`src/rtl/adder_subtractor_seq_nbits.sv`:
```
`default_nettype none
// ============================================================================
//  Module   : adder_subtractor_seq_nbits
//  Purpose  : Multi-cycle WIDTH-bit adder/subtractor. Adds or subtracts
//             CHUNK bits per clock, LSB chunk first, and keeps the carry
//             between chunks in a register. Uses a start/busy/done
//             handshake, and the result is held until the next accepted
//             start.
//  Ports    : clk    - clock, all logic on the rising edge
//             rst_n  - synchronous reset, active low
//             start  - request, sampled only in IDLE or DONE
//             a, b   - operands, latched on an accepted start
//             k      - mode, 0 = add and 1 = subtract, latched on accept
//             busy   - high while the chunks are being processed
//             done   - one-cycle pulse, sum/cout valid
//             sum    - result, modulo 2^WIDTH
//             cout   - carry out of the MSB (for subtract: 1 = no borrow)
//             ovf    - signed overflow, only when ADDSUB_OVERFLOW_EN is
//                      defined
//  Config   : `define ADDSUB_OVERFLOW_EN adds the ovf output and its logic.
//  Revision : 1.0 - initial release
// ============================================================================
module adder_subtractor_seq_nbits #(
  parameter int WIDTH = 8,
  parameter int CHUNK = 2
) (
  input  logic             clk,
  input  logic             rst_n,
  input  logic             start,
  input  logic [WIDTH-1:0] a,
  input  logic [WIDTH-1:0] b,
  input  logic             k,
  output logic             busy,
  output logic             done,
  output logic [WIDTH-1:0] sum,
  output logic             cout
`ifdef ADDSUB_OVERFLOW_EN
  ,
  output logic             ovf
`endif
);

  localparam int NCHUNK = WIDTH / CHUNK;
  localparam int IDXW   = (NCHUNK > 1) ? $clog2(NCHUNK) : 1;
  localparam logic [IDXW-1:0] C_LAST_IDX = IDXW'(NCHUNK - 1);

  // Catch an operand width that does not split into whole chunks.
  if ((CHUNK < 1) || (WIDTH % CHUNK != 0)) begin : g_chunk_check
    $error("adder_subtractor_seq_nbits: CHUNK (%0d) must divide WIDTH (%0d)",
           CHUNK, WIDTH);
  end

  typedef enum logic [1:0] {
    S_IDLE = 2'd0,
    S_RUN  = 2'd1,
    S_DONE = 2'd2
  } state_t;

  state_t           state_q;
  logic [WIDTH-1:0] a_q;
  logic [WIDTH-1:0] b_q;        // already inverted when subtracting
  logic [WIDTH-1:0] sum_q;
  logic [IDXW-1:0]  idx_q;
  logic             carry_q;
  logic             cout_q;
  logic             done_q;

  logic [CHUNK-1:0] w_chunk_a;
  logic [CHUNK-1:0] w_chunk_b;
  logic [CHUNK:0]   w_chunk_sum;
  logic             w_accept;
  logic             w_last;

  assign w_chunk_a   = a_q[idx_q*CHUNK +: CHUNK];
  assign w_chunk_b   = b_q[idx_q*CHUNK +: CHUNK];
  assign w_chunk_sum = {1'b0, w_chunk_a} + {1'b0, w_chunk_b}
                     + {{CHUNK{1'b0}}, carry_q};

  assign w_accept = start && ((state_q == S_IDLE) || (state_q == S_DONE));
  assign w_last   = (state_q == S_RUN) && (idx_q == C_LAST_IDX);

  always_ff @(posedge clk) begin
    if (!rst_n) begin
      state_q <= S_IDLE;
      a_q     <= '0;
      b_q     <= '0;
      sum_q   <= '0;
      idx_q   <= '0;
      carry_q <= 1'b0;
      cout_q  <= 1'b0;
      done_q  <= 1'b0;
    end else begin
      // done is a single-cycle pulse; only the final chunk raises it.
      done_q <= 1'b0;
      case (state_q)
        S_IDLE, S_DONE: begin
          if (w_accept) begin
            // Subtraction as a + ~b + 1: invert B and seed the carry with k.
            a_q     <= a;
            b_q     <= b ^ {WIDTH{k}};
            carry_q <= k;
            sum_q   <= '0;
            idx_q   <= '0;
            state_q <= S_RUN;
          end else begin
            state_q <= S_IDLE;
          end
        end
        S_RUN: begin
          sum_q[idx_q*CHUNK +: CHUNK] <= w_chunk_sum[CHUNK-1:0];
          carry_q <= w_chunk_sum[CHUNK];
          idx_q   <= idx_q + IDXW'(1);
          if (w_last) begin
            cout_q  <= w_chunk_sum[CHUNK];
            done_q  <= 1'b1;
            state_q <= S_DONE;
          end
        end
        default: state_q <= S_IDLE;
      endcase
    end
  end

  assign busy = (state_q == S_RUN);
  assign done = done_q;
  assign sum  = sum_q;
  assign cout = cout_q;

`ifdef ADDSUB_OVERFLOW_EN
  logic ovf_q;
  logic w_msb_cin;

  // Carry into the MSB, recovered from the MSB sum bit of the final chunk.
  assign w_msb_cin = w_chunk_a[CHUNK-1] ^ w_chunk_b[CHUNK-1]
                   ^ w_chunk_sum[CHUNK-1];

  always_ff @(posedge clk) begin
    if (!rst_n) begin
      ovf_q <= 1'b0;
    end else if (w_accept) begin
      ovf_q <= 1'b0;
    end else if (w_last) begin
      ovf_q <= w_msb_cin ^ w_chunk_sum[CHUNK];
    end
  end

  assign ovf = ovf_q;
`else
  // No signed-overflow flag in this build.
`endif

endmodule
`default_nettype wire
```
`config.mk`:
```
export PLATFORM = asap7
export DESIGN_NAME = adder_subtractor_seq_nbits
export DESIGN_NICKNAME = d
export VERILOG_FILES = /design/src/rtl/adder_subtractor_seq_nbits.sv
export SDC_FILE = /design/constraint.sdc
export NUM_CORES = 1
export LEC_CHECK = 0
export BUFFER_PORTS_ARGS = -buffer_cell BUFx2_ASAP7_75t_R
export CAP_MARGIN = 15
export CORE_ASPECT_RATIO = 0.6
export CORE_UTILIZATION = 25
export CORNER = TC
export DETAILED_ROUTE_END_ITERATION = 8
export GPL_TIMING_DRIVEN = 0
export PLACE_DENSITY = 0.5
export SLEW_MARGIN = 20
export SYNTH_ARGS = -nofsm -noshare
export SYNTH_HDL_FRONTEND = slang
export SYNTH_SLANG_ARGS = --single-unit
```
`constraint.sdc`:
```
# times in ps, capacitances in fF
create_clock -name clk -period 763 [get_ports clk]
set_input_delay 0 -clock clk [delete_from_list [all_inputs] [get_ports clk]]
set_output_delay 0 -clock clk [all_outputs]
set_load 1 [all_outputs]
```
==> qor.yml, run 1 <==
status: "finished, final reports clean"
clkSlewWorstSetupHoldPaths_ps: 20
final_cells: 284
yosys.area.top_type: "DFFHQNx1"
cts_inserted_buffers: 5
cts_resized: 0
p_leak_nw: 25.3
htreeDepth: 2
grt_overflow_total: 0
numPortBuffers: 29
setup_violations: 0
areaGrowthSynthToFinish_pct: 26.2
die_w_um: 14.3
place_hpwl_um: 352
drive_gt1_share_pct: 52.6
powerDensity_nw_per_um2: 3990
finalCriticalPeriod_ps: 409
synthAdderAreaFrac_pct: 1.81
tightest_slew_ps: 123
finalClockSkew_ps: 3.00
viasPerCell: 5.93
wire_per_inst_um: 1.65
crit_arrival_ps: 451
setup.worst_path.start_class: "register"
max_freq_ghz: 2.44
synth_top_area_share_pct: 40.1
critPathMaxFanout: 10
synth-xor-area-share_pct: 5.68
synthCells: 175
synth_comb_area_leader: "simple AND/OR/NAND/NOR gates"
hold_class: "in2reg"
period_share_pct: 53.6
ys_types: 23
placed_area_um2: 26.2
rsz0062_at_grt: "no"
core_um2: 85.7
peakVddDrop_v: 0.000791
synth_flop_cell: "DFFHQNx1"
first_pass_iters: 2
fp.dieArea_um2: 134
detail-route-antenna-nets: 0
synthTopCellsByArea: "DFFHQNx1 40%, OA211x2 11%, NAND2x1 7.8%, OA21x2 4.5%, INVx1 4.5%"
cts-root-buf: "BUFx4"
max_slew_margin_pct: 61.5
synth-compound-area-share_pct: 20.8
synth-async-reset-ratio_pct: 0
endpoint_kind: "register"
place_inst: 256
crit_slowest_cell: "FAx1"
nets: 253
criticalPathCategory: "reg2reg"
grt_max_degree: 11
syn_nets: 197
path_cells: "BUFx12f > BUFx2 > AND2x2 > AO21x1 > OA21x2 > FAx1 > FAx1 > NOR2x1 > AO21x1"
first_global_vias: 1540
diodes: 0
final_max_slew_viol_count: 0
ys_warn_count: 1
drc: 0
synth-simple-area-share_pct: 21.8
io_pins: 31
clk_path_buf_depth: 2
vias: 1685
postRouteWirelength_um: 469
cts_tree: "built"
drtIter0Drc: 26
max_stage_delay_ps: 113
hold_viol: 0
ys_seq_area_share_pct: 40.1
die_h_um: 9.36
num_rows: 26
design_area_um2: 28.5
syn_area_um2: 22.6
finalSetupTns_ps: 0
grt_first_pass_wirelength_um: 738
yosysMostFrequentCell: "DFFHQNx1"
grtUsageTotal_pct: 4.42
start_util_pct: 26.3
syn_avg_cell_area_um2: 0.129
fin_util_pct: 33.2
cp.required_ps: 805
synth_commonest_cells: "31 x DFFHQNx1, 23 x INVx1, 22 x OA211x2"
clock_sinks: 31
cap_violations: 0
routabilityCongestion: 0.507
rrSetupSlack_ps: 354
clk-insertion-delay-late_ps: 54
ys_seq_elements: 31
## power by group
group	total (mW)	switching [mW]	internal, mW	leakage (nW)
registers	0.0538	0.00196	0.0518	6.93
logic	0.0256	0.0121	0.0135	17.4
clock network	0.0343	0.0164	0.0179	0.938
total	0.114	0.0305	0.0832	25.3
## sequential cells by signal, indices dropped and copies added (netlist names)
| signal | cells |
|---|---|
| idx_q | 2 |
| a_q | 8 |
| done | 1 |
| carry_q | 1 |
| sum | 8 |
| cout | 1 |
| b_q | 8 |
| state_q | 2 |
## path summary, 6_finish.rpt
check | endpoint | start | depth (start not counted)
worst max register to register | sum[5] | idx_q[1] | 9
worst min-delay path | idx_q[1] | rst_n | 4
worst min register to register | b_q[7] | b_q[7] | 2
worst max-delay path | sum[5] | idx_q[1] | 9
## routing by layer
layer | global-route usage, % | routed length [um] | vias up
M7 | 0 | 0 | -
M5 | 1.14 | 14 | 0
M6 | 0 | 0 | 0
M3 | 6.32 | 164 | 80
M1 | - | - | 685
M4 | 2.31 | 37 | 19
M2 | 12.0 | 252 | 901
## repair_timing
| item | 4_1_cts | 5_1_grt |
|---|---|---|
| hold buffers | 15 | 5 |
| endpoints found under the hold margin | 11 | 5 |
| setup endpoints to repair | 0 | 0 |
| setup buffers | 0 | 0 |
## cells by family after synthesis
family,Yosys count
buffers and inverters,36
AND/OR/NAND/NOR,54
flip-flops,31
AO/OA/AOI/OAI,44
adder cells (fa/ha/maj),2
XOR/XNOR,8
## area by class of cell
| cell class | instances | area [um2] |
|---|---|---|
| clock buffers | 8 | 0.816 |
| multi-input cells | 108 | 11.3 |
| flip-flops and latches | 31 | 9.04 |
| inverters | 24 | 1.15 |
| repair buffers | 49 | 3.57 |
| fillers | 430 | 57.2 |
| well taps | 52 | 1.52 |
| plain buffers | 12 | 1.08 |
## metrics by stage
stage / power, mW / setup WS, ps / hold slack (ps)
floorplan: 0.0749 / 396 / 19.4
global placement: 0.0798 / 348 / 36.0
detailed placement: 0.0797 / 356 / 35.9
CTS: 0.114 / 349 / 0.391
global route: 0.117 / 339 / 3.84
finish: 0.114 / 354 / 4.93
## worst max-delay path, delay by kind of cell, from the launching register on
family	cells	cell delay, ps
AOI/OAI and AO/OA	3	72
adders and majority gates	2	144
buffers and inverters	2	60
DFF	1	61
and+or+nand+nor	2	57
## cells in the final DEF (no fill, tap or decap)
cell type / n
BUFx2: 60
DFFHQNx1: 31
INVx1: 23
OA211x2: 22
NAND2x1: 20
AO21x1: 10
OA21x2: 10
NOR2x1: 10
AND2x2: 7
AND3x1: 5
XOR2x2: 5
BUFx4: 5
AND4x1: 4
OR2x2: 3
OR4x1: 3
XNOR2x2: 3
FAx1: 2
BUFx4f: 2
BUFx12f: 1
INVx8: 1
OAI21x1: 1
BUFx3: 1
OR4x2: 1
NOR2x2: 1
AO32x1: 1
Power figures use the tool's default switching activity.
==> run 2, diff against run 1 <==
Settings changed: ABC_AREA set to 1, PLACE_DENSITY 0.5 to 0.51.
Clock period 763 ps to 355 ps, I/O delays scaled along.
==> run 2 against run 1 <==
Compared with the run above:
- sequential share of layout area down 3.2 points
- worst setup slack worse by 340 ps
- core utilization up 1.8 points
- clock power up 130%
- global-route usage up 0.061 points
- hold slack worse by 4.6 ps
- die area up 3.0%
- routed wire length down 1.7%
- sequential power up 120%
- clock skew up 0.14 ps
==> qor.yml, run 2 <==
viasPerCell: 5.49  # -7.5%
syn_nets: 195  # -1.0%
synth_flop_cell: "DFFHQNx1"
areaGrowthSynthToFinish_pct: 35.5
hold_end: "a_q[2]"
clkSlewWorstSetupHoldPaths_ps: 21  # about the same
pwr-share-seq_pct: 43.7  # -3.6 points
numPortBuffers: 29  # unchanged
top_layer: "M5"
synth-xor-area-share_pct: 5.49  # -0.20 points
finalSetupTns_ps: 0  # unchanged
hold_class: "in2reg"
synth-async-reset-ratio_pct: 0  # unchanged
io_pins: 31  # unchanged
p_int_uw: 190  # +130%
regArea_um2: 9.04  # unchanged
endpoint_kind: "register"
detail-route-antenna-nets: 0  # unchanged
finalCriticalPeriod_ps: 345  # -64.3 ps
grt_overflow_total: 0  # unchanged
synth_commonest_cells: "31 x DFFHQNx1, 23 x AOI21x1, 18 x INVx1"
yosys.area.top_type: "DFFHQNx1"
synthCells: 173  # -1.1%
final_max_slew_viol_count: 0  # unchanged
layout_common_cells: "81 x BUFx2, 31 x DFFHQNx1, 23 x AOI21x1, 18 x INVx1, 15 x NAND2x1"
ys_seq_elements: 31  # unchanged
crit_arrival_ps: 387  # -64 ps
wire_per_inst_um: 1.46  # -11%
mostFrequentLayoutCell: "BUFx2"
rr_worst_depth: 10  # +1
synthAdderAreaFrac_pct: 1.75  # -0.063 points
num_rows: 27  # +3.8%
routabilityCongestion: 0.506  # -0.28%
yosysMostFrequentCell: "DFFHQNx1"
max_freq_ghz: 2.90  # +19%
syn_avg_cell_area_um2: 0.135  # +4.8%
postRouteWirelength_um: 461  # -1.7%
clk_path_buf_depth: 2  # unchanged
first_pass_iters: 2  # unchanged
period_share_pct: 97.1  # +44 points
wl_m4_um: 38  # +2.7%
peakVddDrop_v: 0.00170  # +120%
drtIter0Drc: 37  # +42%
ys_seq_area_share_pct: 38.7  # -1.4 points
switching_share_pct: 28.2  # +1.4 points
multi_input_area_um2: 12.2  # +7.7%
core_um2: 90.5  # +5.7%
htreeDepth: 2  # unchanged
die_h_um: 9.49  # +1.4%
synth_top_area_share_pct: 38.7  # -1.4 points
cts_resized: 0  # unchanged
wl_m2_um: 235  # -6.7%
start_util_pct: 25.8  # -0.52 points
status: "finished, final reports clean"
first_global_vias: 1706  # +11%
reg2reg_from: "idx_q[0]"
cts_inserted_buffers: 5  # unchanged
synthTopCellsByArea: "DFFHQNx1 39%, AOI21x1 11%, OA21x2 5.7%, NAND2x1 5.6%, XNOR2x2 5.5%"
hold_path.startpoint: "a[2]"
place_hpwl_um: 350  # -0.68%
vias: 1728  # +2.6%
cap_violations: 0  # unchanged
syn_area_um2: 23.4  # +3.6%
drive_gt1_share_pct: 51.3  # -1.2 points
synth-simple-area-share_pct: 16.1  # -5.7 points
synth_comb_area_leader: "compound AO/OA/AOI/OAI gates"
criticalPathCategory: "reg2reg"
route.m3.wl_um: 171  # +4.3%
ys_warn_count: 1  # unchanged
min_path_cells: 5  # +1
grt_first_pass_wirelength_um: 760  # +3.0%
n_fill_cell: 474  # +10%
hold_viol: 0  # unchanged
fin_util_pct: 35.0  # +1.8 points
reg2reg_to: "sum[1]"
power_switching_uw: 74.7  # +150%
holdWs_ps: 0.320  # -4.61 ps
rrSetupSlack_ps: 10  # -344 ps
finalClockSkew_ps: 3.15  # +0.141 ps
setup_violations: 0  # unchanged
cts_tree: "built"
drc: 0  # unchanged
max_slew_margin_pct: 79.8  # +18 points
powerDensity_nw_per_um2: 8350  # +110%
die_w_um: 14.5  # +1.5%
setup.worst_path.start_class: "register"
cts-root-buf: "BUFx4"
clock_sinks: 31  # unchanged
p_leak_nw: 27.3  # +8.1%
grtUsageTotal_pct: 4.48  # +0.061 points
clockPowerShare_pct: 29.6  # -0.5 points
critPathMaxFanout: 7  # -3
comb_power_share_pct: 26.7  # +4.2 points
nets: 282  # +11%
fp.dieArea_um2: 138  # +3.0%
tightest_slew_ps: 64.7  # -58.5 ps
clk-insertion-delay-late_ps: 55  # about the same
cp.required_ps: 397  # -408 ps
ys_types: 26  # +13%
diodes: 0  # unchanged
synth-compound-area-share_pct: 28.7  # +7.9 points
grt_max_degree: 11  # unchanged
run 2: changes by cell type after synthesis, sizes merged, moves of 4 or more:
cell,change
AND4,-4
OA211,-22
XNOR2,+5
AND2,-5
OR4,-4
OR3,+7
OAI22,+4
AOI21,+23
OAI21,+5
XOR2,-5
AND3,-4
BUF,-4
run 2: logic make-up after synthesis:
logic type | count (synthesis)
flip-flops | 31
AO/OA/AOI/OAI | 59
XOR/XNOR | 8
adder cells (fa/ha/maj) | 2
buffers and inverters | 34
AND/OR/NAND/NOR | 39
run 2: layout make-up:
type,instances,share of cell area [%]
repair buffers,80,18.5
multi-input cells,108,38.4
inverters,26,4.09
well taps,54,4.97
flip-flops and latches,31,28.5
clock buffers,8,2.71
plain buffers,8,2.76
run 2: timing repair:
action / CTS / global route
setup buffers: 2 / 1
hold buffers: 48 / 0
endpoints found under the setup margin: 3 / 3
pin swaps: 1 / 2
endpoints found under the hold margin: 19 / 0
run 2: worst max-delay path by stage:
stage	from	endpoint	slack (ps)	depth (start not counted)
2_1_floorplan	idx_q[1]	sum[1]	16	9
3_3_place_gp	idx_q[0]	sum[1]	-27	9
3_5_place_dp	idx_q[1]	sum[1]	-29	9
4_1_cts	idx_q[1]	sum[3]	14	10
5_1_grt	idx_q[0]	sum[3]	-4	10
6_report	idx_q[0]	sum[1]	10	10
run 2: worst max-delay path, cell delays in order (launching register included):
cell	delay, ps
DFFHQNx1	54
BUFx6f	25
INVx2	13
NAND2x1	23
OAI22x1	21
NOR2x1	20
FAx1	35
FAx1	64
BUFx3	31
OR3x1	31
AOI21x1	12
run 2: per-layer routing:
| layer | vias to the layer above | track usage, % |
|---|---|---|
| M3 | 68 | 7.10 |
| M1 | 730 | - |
| M7 | - | 0 |
| M6 | 0 | 0 |
| M5 | 0 | 1.26 |
| M4 | 20 | 2.52 |
| M2 | 910 | 11.1 |
run 2: per-stage QoR:
step / setup WS (ps) / power, mW / instance area (um2) / cells
6_report: 10.2 / 0.265 / 31.7 / 315
5_1_grt: -3.85 / 0.273 / 31.7 / 315
4_1_cts: 14.1 / 0.265 / 31.6 / 314
3_5_place_dp: -28.9 / 0.175 / 27.1 / 256
3_3_place_gp: -26.6 / 0.175 / 27.1 / 256
2_1_floorplan: 16.2 / 0.165 / 23.4 / 173
run 2: power groups by stage:
stage	Sequential (mW)	Clock, mW	Combinational (mW)
3_5_place_dp	0.120	0	0.0559
6_report	0.116	0.0783	0.0708
5_1_grt	0.116	0.0832	0.0744
4_1_cts	0.116	0.0793	0.0696
3_3_place_gp	0.120	0	0.0558
2_1_floorplan	0.119	0	0.0457
